### config.mk
export PLATFORM = ihp-sg13g2
export DESIGN_NAME = q_cnot_seq
export DESIGN_NICKNAME = d
export VERILOG_FILES = /design/src/rtl/q_cnot_seq.sv
export SDC_FILE = /design/constraint.sdc
export NUM_CORES = 2
export LEC_CHECK = 0
export BUFFER_PORTS_ARGS = -buffer_cell sg13g2_buf_4
export CELL_PAD_IN_SITES_DETAIL_PLACEMENT = 2
export CELL_PAD_IN_SITES_GLOBAL_PLACEMENT = 2
export CORE_ASPECT_RATIO = 0.7
export CORE_UTILIZATION = 39
export DETAILED_ROUTE_END_ITERATION = 8
export PLACE_DENSITY = 0.83
export SLEW_MARGIN = 10
export SYNTH_ARGS = -nofsm -noshare
export SYNTH_HDL_FRONTEND = slang
export SYNTH_SLANG_ARGS = --single-unit
### constraint.sdc
create_clock -name clk -period 6.49 [get_ports clk]
set_input_delay 0.9735 -clock clk [delete_from_list [all_inputs] [get_ports clk]]
set_output_delay 0.9735 -clock clk [all_outputs]
set_load 0.01 [all_outputs]
### src/rtl/q_cnot_seq.sv
// q_cnot_seq: time-multiplexed two-qubit gate engine (tensor product / CNOT).
// One shared complex multiplier (four q_mul, two q_add) produces one joint
// amplitude per cycle over four CALC cycles.
// Optional feature: define Q_SEQ_PERF_EN to add the op_count completion counter.

`ifndef FIXED_WIDTH
`define FIXED_WIDTH 16
`endif
`ifndef FIXED_FRAC
`define FIXED_FRAC 8
`endif

module q_cnot_seq #(
  parameter int unsigned OP_CNT_W = 32
) (
  input  logic                           clk,
  input  logic                           rst,
  input  logic                           in_valid,
  output logic                           in_ready,
  input  logic                           gate_sel,
  input  logic signed [`FIXED_WIDTH-1:0] control_real_0,
  input  logic signed [`FIXED_WIDTH-1:0] control_imag_0,
  input  logic signed [`FIXED_WIDTH-1:0] control_real_1,
  input  logic signed [`FIXED_WIDTH-1:0] control_imag_1,
  input  logic signed [`FIXED_WIDTH-1:0] target_real_0,
  input  logic signed [`FIXED_WIDTH-1:0] target_imag_0,
  input  logic signed [`FIXED_WIDTH-1:0] target_real_1,
  input  logic signed [`FIXED_WIDTH-1:0] target_imag_1,
  output logic                           out_valid,
  input  logic                           out_ready,
  output logic signed [`FIXED_WIDTH-1:0] out_real_00,
  output logic signed [`FIXED_WIDTH-1:0] out_imag_00,
  output logic signed [`FIXED_WIDTH-1:0] out_real_01,
  output logic signed [`FIXED_WIDTH-1:0] out_imag_01,
  output logic signed [`FIXED_WIDTH-1:0] out_real_10,
  output logic signed [`FIXED_WIDTH-1:0] out_imag_10,
  output logic signed [`FIXED_WIDTH-1:0] out_real_11,
  output logic signed [`FIXED_WIDTH-1:0] out_imag_11,
  output logic                           busy
`ifdef Q_SEQ_PERF_EN
  ,
  output logic [OP_CNT_W-1:0]            op_count
`endif
);

  localparam int unsigned W = `FIXED_WIDTH;
  localparam int unsigned F = `FIXED_FRAC;

  typedef logic signed [W-1:0] fx_t;

  typedef struct packed {
    logic signed [W-1:0] re;
    logic signed [W-1:0] im;
  } cplx_t;

  typedef enum logic [1:0] {
    ST_IDLE = 2'd0,
    ST_CALC = 2'd1,
    ST_DONE = 2'd2
  } state_t;

  // Fixed-point multiply: full-width product, arithmetic shift, truncate (wraps).
  function automatic fx_t q_mul(input fx_t a, input fx_t b);
    logic signed [2*W-1:0] p;
    p = (2*W)'(a) * (2*W)'(b);
    return W'(p >>> F);
  endfunction

  // Fixed-point add with two's-complement wrap.
  function automatic fx_t q_add(input fx_t a, input fx_t b);
    return W'(a + b);
  endfunction

  state_t     state_q;
  logic [1:0] idx_q;
  logic       gate_sel_q;
  cplx_t      ctl0_q, ctl1_q, tgt0_q, tgt1_q;

  cplx_t      mul_a, mul_b;
  fx_t        p_ac, p_bd, p_ad, p_bc;
  cplx_t      prod_d;

  // Select the operand pair for the current slot; gate_sel swaps the target for control=1.
  always_comb begin
    mul_a = ctl0_q;
    mul_b = tgt0_q;
    case (idx_q)
      2'd0: begin
        mul_a = ctl0_q;
        mul_b = tgt0_q;
      end
      2'd1: begin
        mul_a = ctl0_q;
        mul_b = tgt1_q;
      end
      2'd2: begin
        mul_a = ctl1_q;
        mul_b = gate_sel_q ? tgt1_q : tgt0_q;
      end
      default: begin
        mul_a = ctl1_q;
        mul_b = gate_sel_q ? tgt0_q : tgt1_q;
      end
    endcase
  end

  // Shared complex multiplier: (a+bi)(c+di).
  assign p_ac      = q_mul(mul_a.re, mul_b.re);
  assign p_bd      = q_mul(mul_a.im, mul_b.im);
  assign p_ad      = q_mul(mul_a.re, mul_b.im);
  assign p_bc      = q_mul(mul_a.im, mul_b.re);
  assign prod_d.re = q_add(p_ac, -p_bd);
  assign prod_d.im = q_add(p_ad, p_bc);

  // Sequencer FSM with registered handshake, status and result registers.
  always_ff @(posedge clk) begin
    if (rst) begin
      state_q     <= ST_IDLE;
      idx_q       <= 2'd0;
      gate_sel_q  <= 1'b0;
      ctl0_q      <= '0;
      ctl1_q      <= '0;
      tgt0_q      <= '0;
      tgt1_q      <= '0;
      in_ready    <= 1'b1;
      out_valid   <= 1'b0;
      busy        <= 1'b0;
      out_real_00 <= '0;
      out_imag_00 <= '0;
      out_real_01 <= '0;
      out_imag_01 <= '0;
      out_real_10 <= '0;
      out_imag_10 <= '0;
      out_real_11 <= '0;
      out_imag_11 <= '0;
    end else begin
      case (state_q)
        ST_IDLE: begin
          if (in_valid && in_ready) begin
            ctl0_q     <= '{re: control_real_0, im: control_imag_0};
            ctl1_q     <= '{re: control_real_1, im: control_imag_1};
            tgt0_q     <= '{re: target_real_0,  im: target_imag_0};
            tgt1_q     <= '{re: target_real_1,  im: target_imag_1};
            gate_sel_q <= gate_sel;
            idx_q      <= 2'd0;
            in_ready   <= 1'b0;
            busy       <= 1'b1;
            state_q    <= ST_CALC;
          end
        end
        ST_CALC: begin
          case (idx_q)
            2'd0: begin
              out_real_00 <= prod_d.re;
              out_imag_00 <= prod_d.im;
            end
            2'd1: begin
              out_real_01 <= prod_d.re;
              out_imag_01 <= prod_d.im;
            end
            2'd2: begin
              out_real_10 <= prod_d.re;
              out_imag_10 <= prod_d.im;
            end
            default: begin
              out_real_11 <= prod_d.re;
              out_imag_11 <= prod_d.im;
            end
          endcase
          idx_q <= idx_q + 2'd1;
          if (idx_q == 2'd3) begin
            out_valid <= 1'b1;
            state_q   <= ST_DONE;
          end
        end
        ST_DONE: begin
          if (out_ready) begin
            out_valid <= 1'b0;
            busy      <= 1'b0;
            in_ready  <= 1'b1;
            state_q   <= ST_IDLE;
          end
        end
        default: begin
          state_q   <= ST_IDLE;
          in_ready  <= 1'b1;
          out_valid <= 1'b0;
          busy      <= 1'b0;
        end
      endcase
    end
  end

`ifdef Q_SEQ_PERF_EN
  // Completed-operation counter, wraps naturally at 2^OP_CNT_W.
  always_ff @(posedge clk) begin
    if (rst) begin
      op_count <= '0;
    end else if (out_valid && out_ready) begin
      op_count <= op_count + OP_CNT_W'(1);
    end
  end
`else
  logic unused_op_cnt_w;
  assign unused_op_cnt_w = ^OP_CNT_W;
`endif

endmodule

==> results by group <==
Clock tree
  • CTS tree: done
  • CTS Sinks: 264
  • Max Root-Sink Buffers: 3
  • CTS Root Cell: buf_16
  • Worst skew pair latency: 0.32 ns
  • Num CTS Buffers: 43
  • Clock Pin Slew Worst Setup and Hold Paths: 0.03 ns
  • Htree depth: 3

Floorplan
  • Die area: 287200 um2
  • Io pins: 264
  • Initial Util: 39.30%
  • Die Height: 453.6 um
  • Row cnt: 110
  • # Taps: 0
  • Core area: 248500 um2
  • Die X-Extent: 633.1 um

Worst setup path
  • Buf/Inv on CP: 7
  • Slowest CP cell: xnor2_1
  • CP peak stage delay: 0.28 ns
  • Critical path origin: idx_q[1]$_SDFFE_PP0P_
  • Worst R2R End: out_imag_11[15]$_SDFFE_PP0P_
  • Worst-path fanout max: 8
  • Startpoint Class: flop
  • Worst EP arrival: 6.61 ns
  • Worst setup path class: reg -> reg
  • Worst path most repeated cell: xnor2_1
  • Reg2reg setup slack: 0.06 ns
  • Required @ worst endpoint: 6.68 ns
  • CP Capture Type: flop
  • R2r startpoint: idx_q[1]$_SDFFE_PP0P_
  • Cell family with most CP delay: XOR/XNOR gates
  • Reg2reg path depth: 39

Synth
  • Mapped cell area: 97650 um2
  • Syn_area_per_cell: 10.96 um2
  • Yosys warns: 1
  • Share of the synthesized area in the top cell type: 19.91%
  • Area leader, netlist: xnor2_1
  • Most frequent cell after synthesis: nand2_1
  • Synthesis-stage register bit count: 264
  • Top cells by area, synth: xnor2_1, dfrbpq_1, nand2_1, a21oi_1, o21ai_1
  • Post-synth cell types: 39
  • Post-synth top flop: dfrbpq_1
  • Synth top cells by count: nand2_1, xnor2_1, nor2_1
  • Sequential share of the synthesized area: 13.25%
  • Syn Inst Count: 8908

Global routing
  • Vias in the first global route: 62820
  • Total Routing Usage GR: 15.88%
  • Pin count of the biggest net entering global routing: 9
  • Initial antenna violation count: 1
  • Grt ovf: 0
  • First-pass GRT wire length: 520.2 mm

Routing
  • DR WL Metal3: 184.8 mm
  • Via density: 6.715
  • Post-Route WL: 381.4 mm
  • Routed length per instance: 40.21 um
  • Via count: 63690
  • Initial DRC Count: 4977
  • Routed Antenna Nets: 0
  • Metal4 wire length: 22.85 mm
  • Metal2 wire length: 166.0 mm
  • DRC errors left: 0
  • Drt first pass iters: 6

Timing
  • Post-route minimum period: 6.427 ns
  • Pins over their fanout limit: 0
  • Final worst-path cycle share: 99.03%
  • Clock Skew: 0.01920 ns
  • Setup TNS: 0 ns
  • Worst hold slack: 0.2972 ns
  • Worst slew pin tran: 1.079 ns
  • Max frequency: 155.6 MHz
  • Setup violators final: 0
  • Slew HR: 56.96%
  • Setup ws final: 0.06285 ns
  • Final hold violation count: 0
  • Final Slew Violations: 0

Pwr
  • Switching share of power: 36.84%
  • PwrDens: 66.57 nW/um2
  • Combinational share of power: 42.0%
  • Pint: 4.443 mW
  • Clock share of power: 24.0%
  • Psw: 2.597 mW
  • LEAKAGE: 9144 nW
  • Worst vdd ir: 6219 uV
  • Sequential power share: 33.9%

Placed design
  • DP HPWL: 313.2 mm
  • Pre-CTS WS: -0.3106 ns
  • GP Congestion: 0.6193
  • I/O Buffers: 263
  • DP Area: 99390 um2

Finish
  • Layout area overhead: 8.438%
  • Area of the multi-input gates: 75380 um2
  • Fin area: 105900 um2
  • Ratio of cells with drive above 1 in the final layout: 7.550%
  • NumNets Final: 9609
  • # fillers: 17890
  • Sequential cell area: 12930 um2

Hold path
  • Worst hold path startpoint: ctl0_q[28]$_SDFFE_PP0P_
  • Worst Hold Class: reg -> reg
  • Hold path cells: 2
  • Hold endpoint: ctl0_q[28]$_SDFFE_PP0P_

Flow run
  • Max_cap viols: 0

Run status
  • Outcome: complete, no violations
[worst min-delay path, delay by kind of cell (launching register included)]
kind               cells  cell delay [ns]
AOI/OAI and AO/OA      1             0.05
DFF                    1             0.17
and+or+nand+nor        1             0.04
[metrics by stage]
| step | total power [mW] | utilization (%) | std cells |
|---|---|---|---|
| 6_report | 7.049 | 42.61 | 9485 |
| 5_1_grt | 7.342 | 42.61 | 9483 |
| 4_1_cts | 6.822 | 41.19 | 9162 |
| 3_5_place_dp | 5.102 | 40.00 | 9058 |
| 3_3_place_gp | 4.995 | 40.00 | 9058 |
| 2_1_floorplan | 4.128 | - | 9171 |
[flip-flops by register name (all words and copies together) (netlist names), 32 cells and up]
| register | cells |
|---|---|
| ctl1_q | 32 |
| ctl0_q | 32 |
| tgt1_q | 32 |
| tgt0_q | 32 |
[placed cells by master (no fill, tap or decap), types with 33 or more instances in the layout]
cell type and count:
a21o_1 211, a21oi_1 832, a21oi_2 57, a221oi_1 87
a22oi_1 109, and2_1 180, and3_1 39, buf_1 755
buf_16 49, buf_2 193, buf_4 284, buf_8 45
dfrbpq_1 264, inv_1 184, mux2_1 52, nand2_1 1598
nand2b_1 150, nand3_1 153, nand4_1 60, nor2_1 887
nor2b_1 111, nor3_1 114, nor4_1 33, o21ai_1 801
or2_1 128, or3_1 40, tiehi 264, xnor2_1 1339
xor2_1 328
[cell type report]
class	instances	area share [%]
antenna	2	0.01028
sequential	264	12.21
clock buffer	50	2.121
inverter	183	0.9407
clock inverter	2	0.01542
multi-input combinational	7444	71.19
timing repair buffer	1276	11.70
tie	264	1.810
[cell families after synthesis]
group           count (synthesis)  share of synthesized area (%)
flops                         264                          13.25
compound gates               2115                          21.28
simple gates                 3605                          29.59
mux                            57                          1.059
xor+xnor                     1667                          24.78
buf+inv                      1199                          10.04
other cells                     1                       0.007433
[what timing repair did]
| action | CTS | global route |
|---|---|---|
| setup buffers | 52 | 321 |
| gates resized for setup | 20 | 170 |
| pin swaps | 32 | 173 |
| hold buffers | 0 | 0 |
| endpoints found under the setup margin | 36 | 59 |
[routing by layer]
| layer | track usage, % | share of wire, % |
|---|---|---|
| Metal5 | 0.6866 | 2.0 |
| Metal4 | 0.7281 | 6.0 |
| Metal3 | 29.53 | 48 |
| Metal2 | 32.61 | 44 |
[power by group through the flow]
stage / Sequential, mW / Clock [mW] / Combinational [mW]
2_1_floorplan: 2.39 / 0 / 1.74
3_3_place_gp: 2.40 / 0 / 2.59
3_5_place_dp: 2.41 / 0 / 2.70
4_1_cts: 2.39 / 1.69 / 2.74
5_1_grt: 2.40 / 1.76 / 3.18
6_report: 2.39 / 1.69 / 2.96
[worst max path at each step]
stage | endpoint | slack, ns | cells past startpoint
2_1_floorplan | out_imag_01[15]$_SDFFE_PP0P_ | 1.41 | 42
3_3_place_gp | out_imag_01[15]$_SDFFE_PP0P_ | 0.08 | 36
3_5_place_dp | out_imag_00[14]$_SDFFE_PP0P_ | -0.31 | 37
4_1_cts | out_imag_10[14]$_SDFFE_PP0P_ | 0.00008 | 38
5_1_grt | out_imag_11[15]$_SDFFE_PP0P_ | -0.39 | 40
6_report | out_imag_11[15]$_SDFFE_PP0P_ | 0.06 | 39
No activity file was read; power rests on OpenSTA's default activity.
